**src/rtl/ex_stage_mc.sv**
```systemverilog
// Execute stage with a multi-cycle MAC path and a single output holding register.
// A non-MAC result appears one cycle after transfer. A MAC result appears MAC_LAT cycles after transfer.
module ex_stage_mc #(
   parameter int XLEN    = 32,
   parameter int MAC_LAT = 3,
   parameter int OP_W    = 4
) (
   input  logic            clk,
   input  logic            reset,
   input  logic            flush,
   input  logic            in_valid,
   output logic            in_ready,
   input  logic [XLEN-1:0] op_1,
   input  logic [XLEN-1:0] op_2,
   input  logic [XLEN-1:0] op_3,
   input  logic [XLEN-1:0] mem_offset,
   input  logic [OP_W-1:0] alu_op,
   input  logic [4:0]      rd_addr,
   input  logic            rd_we,
   input  logic [31:0]     inst,
   output logic            out_valid,
   input  logic            out_ready,
   output logic [4:0]      rd_addr_wb,
   output logic            rd_we_wb,
   output logic [XLEN-1:0] rd_data,
   output logic [XLEN-1:0] mem_addr_mem,
   output logic [OP_W-1:0] alu_op_mem,
   output logic [XLEN-1:0] op_2_mem,
   output logic [31:0]     ex_inst,
   output logic            busy
);

   localparam int SH_W = $clog2(XLEN);
   localparam logic [OP_W-1:0] OP_ADD = OP_W'(0);
   localparam logic [OP_W-1:0] OP_SUB = OP_W'(1);
   localparam logic [OP_W-1:0] OP_AND = OP_W'(2);
   localparam logic [OP_W-1:0] OP_OR  = OP_W'(3);
   localparam logic [OP_W-1:0] OP_SLL = OP_W'(4);
   localparam logic [OP_W-1:0] OP_SRA = OP_W'(5);
   localparam logic [OP_W-1:0] OP_SW  = OP_W'(6);
   localparam logic [OP_W-1:0] OP_LW  = OP_W'(7);
   localparam logic [OP_W-1:0] OP_MAC = OP_W'(8);
   localparam bit MULTI = (MAC_LAT > 1);

   typedef enum logic {S_IDLE, S_MAC} state_t;

   state_t state_q, state_d;
   logic [3:0]      cnt_q, cnt_d;
   logic            out_valid_q, out_valid_d;
   logic [4:0]      rd_addr_q, rd_addr_d;
   logic            rd_we_q, rd_we_d;
   logic [XLEN-1:0] rd_data_q, rd_data_d;
   logic [XLEN-1:0] mem_addr_q, mem_addr_d;
   logic [OP_W-1:0] alu_op_q, alu_op_d;
   logic [XLEN-1:0] op_2_q, op_2_d;
   logic [31:0]     inst_q, inst_d;
   logic [XLEN-1:0] mac_a_q, mac_a_d, mac_b_q, mac_b_d, mac_c_q, mac_c_d;

   logic in_ready_c, busy_c;
   logic accept, is_mac, mac_start, mac_done;

   function automatic logic op_defined(input logic [OP_W-1:0] op);
      case (op)
         OP_ADD, OP_SUB, OP_AND, OP_OR, OP_SLL, OP_SRA, OP_SW, OP_LW, OP_MAC: op_defined = 1'b1;
         default: op_defined = 1'b0;
      endcase
   endfunction

   function automatic logic [XLEN-1:0] alu_result(input logic [OP_W-1:0] op,
                                                  input logic [XLEN-1:0] a, b, c);
      logic signed [XLEN-1:0] a_s;
      a_s = a;
      case (op)
         OP_ADD:  alu_result = a + b;
         OP_SUB:  alu_result = a - b;
         OP_AND:  alu_result = a & b;
         OP_OR:   alu_result = a | b;
         OP_SLL:  alu_result = a << b[SH_W-1:0];
         OP_SRA:  alu_result = a_s >>> b[SH_W-1:0];
         OP_MAC:  alu_result = a * b + c;
         default: alu_result = '0;
      endcase
   endfunction

   assign accept    = in_valid && in_ready_c;
   assign is_mac    = (alu_op == OP_MAC);
   assign mac_start = accept && is_mac && MULTI;
   // The result is loaded on the edge where the counter steps from 1 to 0.
   assign mac_done  = (state_q == S_MAC) && (cnt_q == 4'd1) && !flush;

   always_ff @(posedge clk) begin
      if (reset) begin
         state_q     <= S_IDLE;
         cnt_q       <= '0;
         out_valid_q <= 1'b0;
         rd_addr_q   <= '0;
         rd_we_q     <= 1'b0;
         rd_data_q   <= '0;
         mem_addr_q  <= '0;
         alu_op_q    <= '0;
         op_2_q      <= '0;
         inst_q      <= '0;
         mac_a_q     <= '0;
         mac_b_q     <= '0;
         mac_c_q     <= '0;
      end else begin
         state_q     <= state_d;
         cnt_q       <= cnt_d;
         out_valid_q <= out_valid_d;
         rd_addr_q   <= rd_addr_d;
         rd_we_q     <= rd_we_d;
         rd_data_q   <= rd_data_d;
         mem_addr_q  <= mem_addr_d;
         alu_op_q    <= alu_op_d;
         op_2_q      <= op_2_d;
         inst_q      <= inst_d;
         mac_a_q     <= mac_a_d;
         mac_b_q     <= mac_b_d;
         mac_c_q     <= mac_c_d;
      end
   end

   always_comb begin
      state_d = state_q;
      cnt_d   = cnt_q;
      if (flush) begin
         state_d = S_IDLE;
         cnt_d   = '0;
      end else if (mac_start) begin
         state_d = S_MAC;
         cnt_d   = 4'(MAC_LAT - 1);
      end else if (state_q == S_MAC) begin
         cnt_d = cnt_q - 4'd1;
         if (cnt_q == 4'd1) state_d = S_IDLE;
      end
   end

   always_comb begin
      busy_c     = (state_q == S_MAC);
      in_ready_c = (state_q == S_IDLE) && (!out_valid_q || out_ready) && !flush;
   end

   always_comb begin
      rd_addr_d   = rd_addr_q;
      rd_we_d     = rd_we_q;
      rd_data_d   = rd_data_q;
      mem_addr_d  = mem_addr_q;
      alu_op_d    = alu_op_q;
      op_2_d      = op_2_q;
      inst_d      = inst_q;
      mac_a_d     = mac_a_q;
      mac_b_d     = mac_b_q;
      mac_c_d     = mac_c_q;
      out_valid_d = out_valid_q;

      // Metadata is taken at transfer. The output is empty or draining then, so this is safe for MAC too.
      if (accept) begin
         rd_addr_d  = rd_addr;
         rd_we_d    = rd_we && op_defined(alu_op);
         alu_op_d   = alu_op;
         op_2_d     = op_2;
         inst_d     = inst;
         mem_addr_d = (alu_op == OP_SW || alu_op == OP_LW) ? op_1 + mem_offset : '0;
         if (!mac_start) rd_data_d = alu_result(alu_op, op_1, op_2, op_3);
      end
      if (mac_start) begin
         mac_a_d = op_1;
         mac_b_d = op_2;
         mac_c_d = op_3;
      end
      if (mac_done) rd_data_d = mac_a_q * mac_b_q + mac_c_q;

      if (flush)                         out_valid_d = 1'b0;
      else if (accept && !mac_start)     out_valid_d = 1'b1;
      else if (mac_done)                 out_valid_d = 1'b1;
      else if (out_ready)                out_valid_d = 1'b0;
   end

   assign in_ready     = in_ready_c;
   assign busy         = busy_c;
   assign out_valid    = out_valid_q;
   assign rd_addr_wb   = rd_addr_q;
   assign rd_we_wb     = rd_we_q;
   assign rd_data      = rd_data_q;
   assign mem_addr_mem = mem_addr_q;
   assign alu_op_mem   = alu_op_q;
   assign op_2_mem     = op_2_q;
   assign ex_inst      = inst_q;

endmodule

```
**config.mk**
```make
export PLATFORM = asap7
export DESIGN_NAME = ex_stage_mc
export DESIGN_NICKNAME = d
export VERILOG_FILES = /design/src/rtl/ex_stage_mc.sv
export SDC_FILE = /design/constraint.sdc
export NUM_CORES = 2
export LEC_CHECK = 0
export BUFFER_PORTS_ARGS = -buffer_cell BUFx4_ASAP7_75t_R
export CORE_MARGIN = 1
export CORE_UTILIZATION = 65
export CORNER = BC
export DETAILED_ROUTE_END_ITERATION = 12
export GPL_ROUTABILITY_DRIVEN = 0
export PLACE_DENSITY_LB_ADDON = 0.25
export SYNTH_ARGS = -nofsm -noshare
export SYNTH_HDL_FRONTEND = slang
export SYNTH_SLANG_ARGS = --single-unit
```
**constraint.sdc**
```tcl
# times in ps, capacitances in fF
create_clock -name clk -period 1580 [get_ports clk]
set_input_delay 79 -clock clk [delete_from_list [all_inputs] [get_ports clk]]
set_output_delay 79 -clock clk [all_outputs]
set_load 0.5 [all_outputs]
```
Word-level counts from Yosys, hierarchy flattened
Memory sizes are Yosys's and may differ from the RTL's.
Index checks and enable logic that the tools add are counted.
Word-level totals
  word-level logic and storage cells: 72
  flip-flop bits (word level): 240
  output and inout port bits: 141
  ROM bits: 16
  memories: 1
Operators by class
  eq/ne operators: 10
  reduce and logical (&&, ||, !) cells: 20
  shift-type cells: 2
  bitwise gates (word level): 3
  multipliers: 2
  add/subtract/negate cells: 6
  muxes and demuxes: 14
Memory list
  (name not given): words 16, width 1, rd ports 1, clocked after memory_dff 0, write ports 0, line 63  | case (op)
Operator list (number)
  $pmux W32 S7: 1
  $add A32 B32 Y32: 4
  $mux W32: 4
  $mul A32 B32 Y32: 2
  $and A32 B32 Y32: 1
  $or A32 B32 Y32: 1
  $shl A32 B5 Y32: 1
  $sshr A32 B5 Y32: 1
  $sub A32 B32 Y32: 1
  $eq A4 B3 Y1 const B: 4
  $eq A4 B1 Y1 const B: 2
  $eq A4 B2 Y1 const B: 2
  $logic_and A1 B1 Y1: 8
  $mux W1: 7
  $eq A4 B4 Y1 const B: 1
  $logic_not A4 Y1: 1
  $mux W2: 2
  $reduce_bool A2 Y1: 2
  $sub A4 B1 Y4 const B: 1
  $logic_not A1 Y1: 3
  $reduce_bool A3 Y1: 1
  $reduce_or A3 Y1: 1
  $logic_or A1 B1 Y1: 2
  $ne A2 B1 Y1 const B: 1
  other kinds (3): 3

Logic depth before layout (Yosys ltp)
  word-level depth: 9
  mapped depth: 36
  mapped depth without buffers: 30

Worst setup path before layout
OpenSTA, ideal clock, no wires.
  path kind: input to register
  start: input port op_2[3]
  end: register rd_data_q[26], in the netlist rd_data[26]
  slack: 683.5 ps
  cell stages on the path: 32
  arrival time: 881.2 ps
  setup time: 15.4 ps
  path through: BUFx2 -> BUFx2 -> BUFx2 -> BUFx2 -> BUFx2 -> BUFx2 -> BUFx2 -> AND2x2 -> FAx1 -> FAx1 -> FAx1 -> INVx1 -> FAx1 -> XNOR2x2 -> XOR2x2 -> FAx1 -> INVx1 -> FAx1 -> OR2x2 -> MAJx2 -> OA211x2 -> AO21x1 -> MAJx2 -> OA21x2 -> OA211x2 -> OAI22x1 -> MAJx2 -> AOI221x1 -> OA31x2 -> XNOR2x2 -> AO221x1 -> AO32x1
Between the ends
  longest elaborated chain between the ends: 6
  elaborated cells on any way between the ends: 10
RTL lines
  from (decl): line 14  | input logic [XLEN-1:0] op_2,
  $mul A32 B32 Y32: line 80  | OP_MAC: alu_result = a * b + c;
  $add A32 B32 Y32: line 80
  $pmux W32 S7 *: line 73  | case (op)
  $mux W32 *: line 164  | if (!mac_start) rd_data_d = alu_result(alu_op, op_1, op_2, op_3);
  $mux W32 *: line 157  | if (accept) begin
  $mux W32 *: line 171  | if (mac_done) rd_data_d = mac_a_q * mac_b_q + mac_c_q;
  to (signal assigned): line 112  | rd_data_q <= rd_data_d;
  to (decl): line 52  | logic [XLEN-1:0] rd_data_q, rd_data_d;
Mark *: on every way between the ends. The rest lies on a longest branch, timed or not. The select of a mux whose other input is x is not followed.
A chain may end at the register's enable or synchronous reset.

Final worst setup path
  start: register mac_b_q[7]
  end: register rd_data_q[30], in the netlist rd_data[30]
Between the ends
  longest elaborated chain between the ends: 3
RTL lines
  from (decl): line 57  | logic [XLEN-1:0] mac_a_q, mac_a_d, mac_b_q, mac_b_d, mac_c_q, mac_c_d;
  from (signal assigned): line 118  | mac_b_q <= mac_b_d;
  $mul A32 B32 Y32: line 171
  $add A32 B32 Y32: line 171
  $mux W32: line 171
Every way passes these cells.

==> impl_metrics.tcl <==
set metrics [dict create \
    internal_power_uw 1320 \
    reg2reg_slack_ps 686 \
    grt_max_degree 113 \
    fin_crit_sh_pct 56.6 \
    grt_pass1_wl_um 25900 \
    drive_above_1_share_pct 36.0 \
    reg2reg_depth 27 \
    wl_um 17400 \
    crit_arrival_ps 955 \
    finClkSkew_ps 8.69 \
    postCtsHoldBufs 0 \
    htree_levels 1 \
    die_area_um2 1150 \
    finalPower_uw 2450 \
    cts_resized 0 \
    dieWidth_um 33.9 \
    fin_nets 6734 \
    netlist_instances 5908 \
    finalHoldViolations 0 \
    clock_sinks 240 \
    cts_root_buffer "BUFx8" \
    crit_path_start_kind "flip-flop" \
    p_comb_share_pct 81.9 \
    core.rowCount 117 \
    hold_end "cnt_q[1]$_SDFFE_PP0P_" \
    maxCapViolCount 0 \
    area_growth_pct 2.56 \
    finalNonFillerCells 6116 \
    dp_hpwl_um 13400 \
    finalSetupTns_ps 0 \
    synth.top_cell.area_share_pct 23.0 \
    netlist_area_um2 661 \
    slew_headroom_pct 9.39 \
    status "finished clean" \
    synthTopCellsByCount "INVx1 (1,205), FAx1 (745), NOR2x1 (605), AND2x2 (497), BUFx2 (453)" \
    wl_per_cell_um 2.85 \
    cts_tree "done" \
    pwr-share-seq_pct 10.2 \
    yosysTopAreaCell "FAx1" \
    fin_util_pct 67.4 \
    drt-initial-drc-count 1420 \
    port_buffers 315 \
    vias_per_cell 8.02 \
    grt_overflow_total 0 \
    path_class "reg2reg" \
    power_density_nw_per_um2 3610 \
    p_leak_uw 0.492 \
    cts_setup_buffers 0 \
    clkTransAtPathRegs_ps 18 \
    syn_avg_cell_area_um2 0.112 \
    grt_pass1_vias 45400 \
    holdCritPathClass "in2reg" \
    yosysMostFrequentCell "INVx1" \
    async_flop_share_pct 0 \
    cp_slowest_stage_delay_ps 130 \
    worstHoldStart "flush" \
    die_h_um 33.9 \
    synth_ff_type "DFFHQNx1" \
    path_buf_inv 3 \
    rsz0062_at_grt "false" \
    ys_warn_count 1 \
    synth_cell_types 44 \
    peakVddDrop_mv 7.26 \
    dr.pass1.iters 5 \
    crit_required_ps 1642 \
    critPathMostFrequentCell "FAx1" \
    p_switching_uw 1130 \
    grt.total_usage_pct 18.0 \
    end_kind "flip-flop" \
    setup_violations 0 \
    via_count 49000 \
    cts_inserted_buffers 16 \
    switching_share_pct 46.1 \
    r2r_end "rd_data[30]$_SDFFE_PP0P_" \
    holdPathStages 2 \
    period_minus_slack_ps 894 \
    ys_ff_latch 240 \
    core_area_um2 1010 \
    worst-path-max-fanout 26 \
    synth.area.top_cells "FAx1 (23%), DFFHQNx1 (11%), NOR2x1 (8.0%)" \
    pin_count 316 \
    slew_violations 0 \
    crit_slowest_cell "DFFHQNx1" \
    num_antenna_cells 0 \
    drcViolationCount 0 \
    reg2reg_from "mac_b_q[7]$_SDFFE_PP0P_" \
    initial_core_util_pct 65.7 \
    tightest_slew_ps 290 \
    clk_latency_ps 69 \
    ctsLongestPathBuffers 3 \
    ant_nets 0 \
    syn_nets 6828 \
    p_clk_share_pct 7.9 \
    cpLargestDelayFamily "adder cells" \
    fmax_mhz 1120 \
    ys_seq_area_share_pct 10.6 \
    placedCellCount 6089 \
]
[state kept, by name, indices dropped and copies added (netlist names), 4 cells and up]
register	cells
rd_addr_wb	5
mem_addr_mem	32
mac_a_q	32
cnt_q	4
op_2_mem	32
mac_b_q	32
rd_data	32
ex_inst	32
alu_op_mem	4
mac_c_q	32
[worst max-delay path by stage]
stage                                 start                  endpoint  cells past startpoint
floorplan                           op_2[3]  rd_data[26]$_SDFFE_PP0P_                     32
global placement    mac_a_q[8]$_SDFFE_PP0P_  rd_data[30]$_SDFFE_PP0P_                     26
detailed placement  mac_a_q[8]$_SDFFE_PP0P_  rd_data[30]$_SDFFE_PP0P_                     26
CTS                 mac_a_q[8]$_SDFFE_PP0P_  rd_data[30]$_SDFFE_PP0P_                     26
global route        mac_a_q[9]$_SDFFE_PP0P_  rd_data[30]$_SDFFE_PP0P_                     26
finish              mac_b_q[7]$_SDFFE_PP0P_  rd_data[30]$_SDFFE_PP0P_                     27
[area by class of cell]
cell class              count  area [um^2]
flip-flops and latches    240         70.0
well taps                 293         8.54
repair buffers            346         35.2
fillers                  5582          328
clock inverters             4        0.831
inverters                1205         52.7
multi-input cells        4005          505
clock buffers              23         5.70
[layer usage]
metal	vias up	global-route usage [%]	wire length [um]
M1	16300	-	-
M2	27500	39.1	4910
M3	4583	38.1	8750
M4	622	6.32	2960
M5	8	4.36	784
M6	2	0	3
M7	-	0.0290	2
[power by group through the flow]
stage	sequential, uW	clock, uW	combinational (uW)
6_report	249	194	2000
2_1_floorplan	252	0	1770
5_1_grt	250	200	2090
3_3_place_gp	257	0	1980
3_5_place_dp	257	0	2010
4_1_cts	250	194	2010
[cells by family after synthesis]
group | share of synthesized area [%]
AO/OA/AOI/OAI | 16.3
XOR/XNOR | 12.0
adder cells (fa/ha/maj) | 25.4
buffers and inverters | 13.1
flip-flops | 10.6
AND/OR/NAND/NOR | 22.7
[through the flow]
step                      hold WS, ps  instance area (um^2)  worst slack [ps]
after global routing             24.4                   678               656
after CTS                        24.5                   678               685
after detailed placement         35.5                   671               685
after floorplan                  34.4                   661               683
after global placement           35.3                   671               696
final                            25.6                   678               686
[worst register-to-register path, stage delays in order, from the launching register on]
cell      delay [ps]
DFFHQNx1         130
NOR2x1            43
FAx1              40
INVx1             15
FAx1              54
OR3x1             29
INVx1             10
FAx1              46
XNOR2x2           34
XOR2x2            27
FAx1              29
INVx1             12
FAx1              86
AO21x1            32
OR2x2             19
AO211x2           16
OA211x2           31
OA21x2            21
AO21x1            18
OA211x2           26
AO21x1            25
AO211x2           19
AND4x1            19
MAJx2             25
MAJx2             23
MAJx2             22
OR4x1             26
AND3x1            12
[cells in the final DEF, fill, tap and decap left out, drive strengths merged, types with 37 or more instances in the layout]
| cell type | synthesis | layout |
|---|---|---|
| INV | 1205 | 1207 |
| AO22 | 37 | 37 |
| XOR2 | 183 | 183 |
| BUF | 458 | 369 |
| AND2 | 498 | 498 |
| OR3 | 76 | 76 |
| AO21 | 291 | 291 |
| XNOR2 | 312 | 312 |
| DFFHQN | 240 | 240 |
| FA | 745 | 745 |
| NAND2 | 203 | 203 |
| AOI21 | 49 | 49 |
| AND3 | 59 | 59 |
| AO221 | 65 | 65 |
| OR2 | 195 | 195 |
| MAJ | 120 | 120 |
| OA21 | 115 | 115 |
| NOR2 | 605 | 605 |
| OA211 | 266 | 266 |
Note: power is estimated with default switching activity, not from simulation.
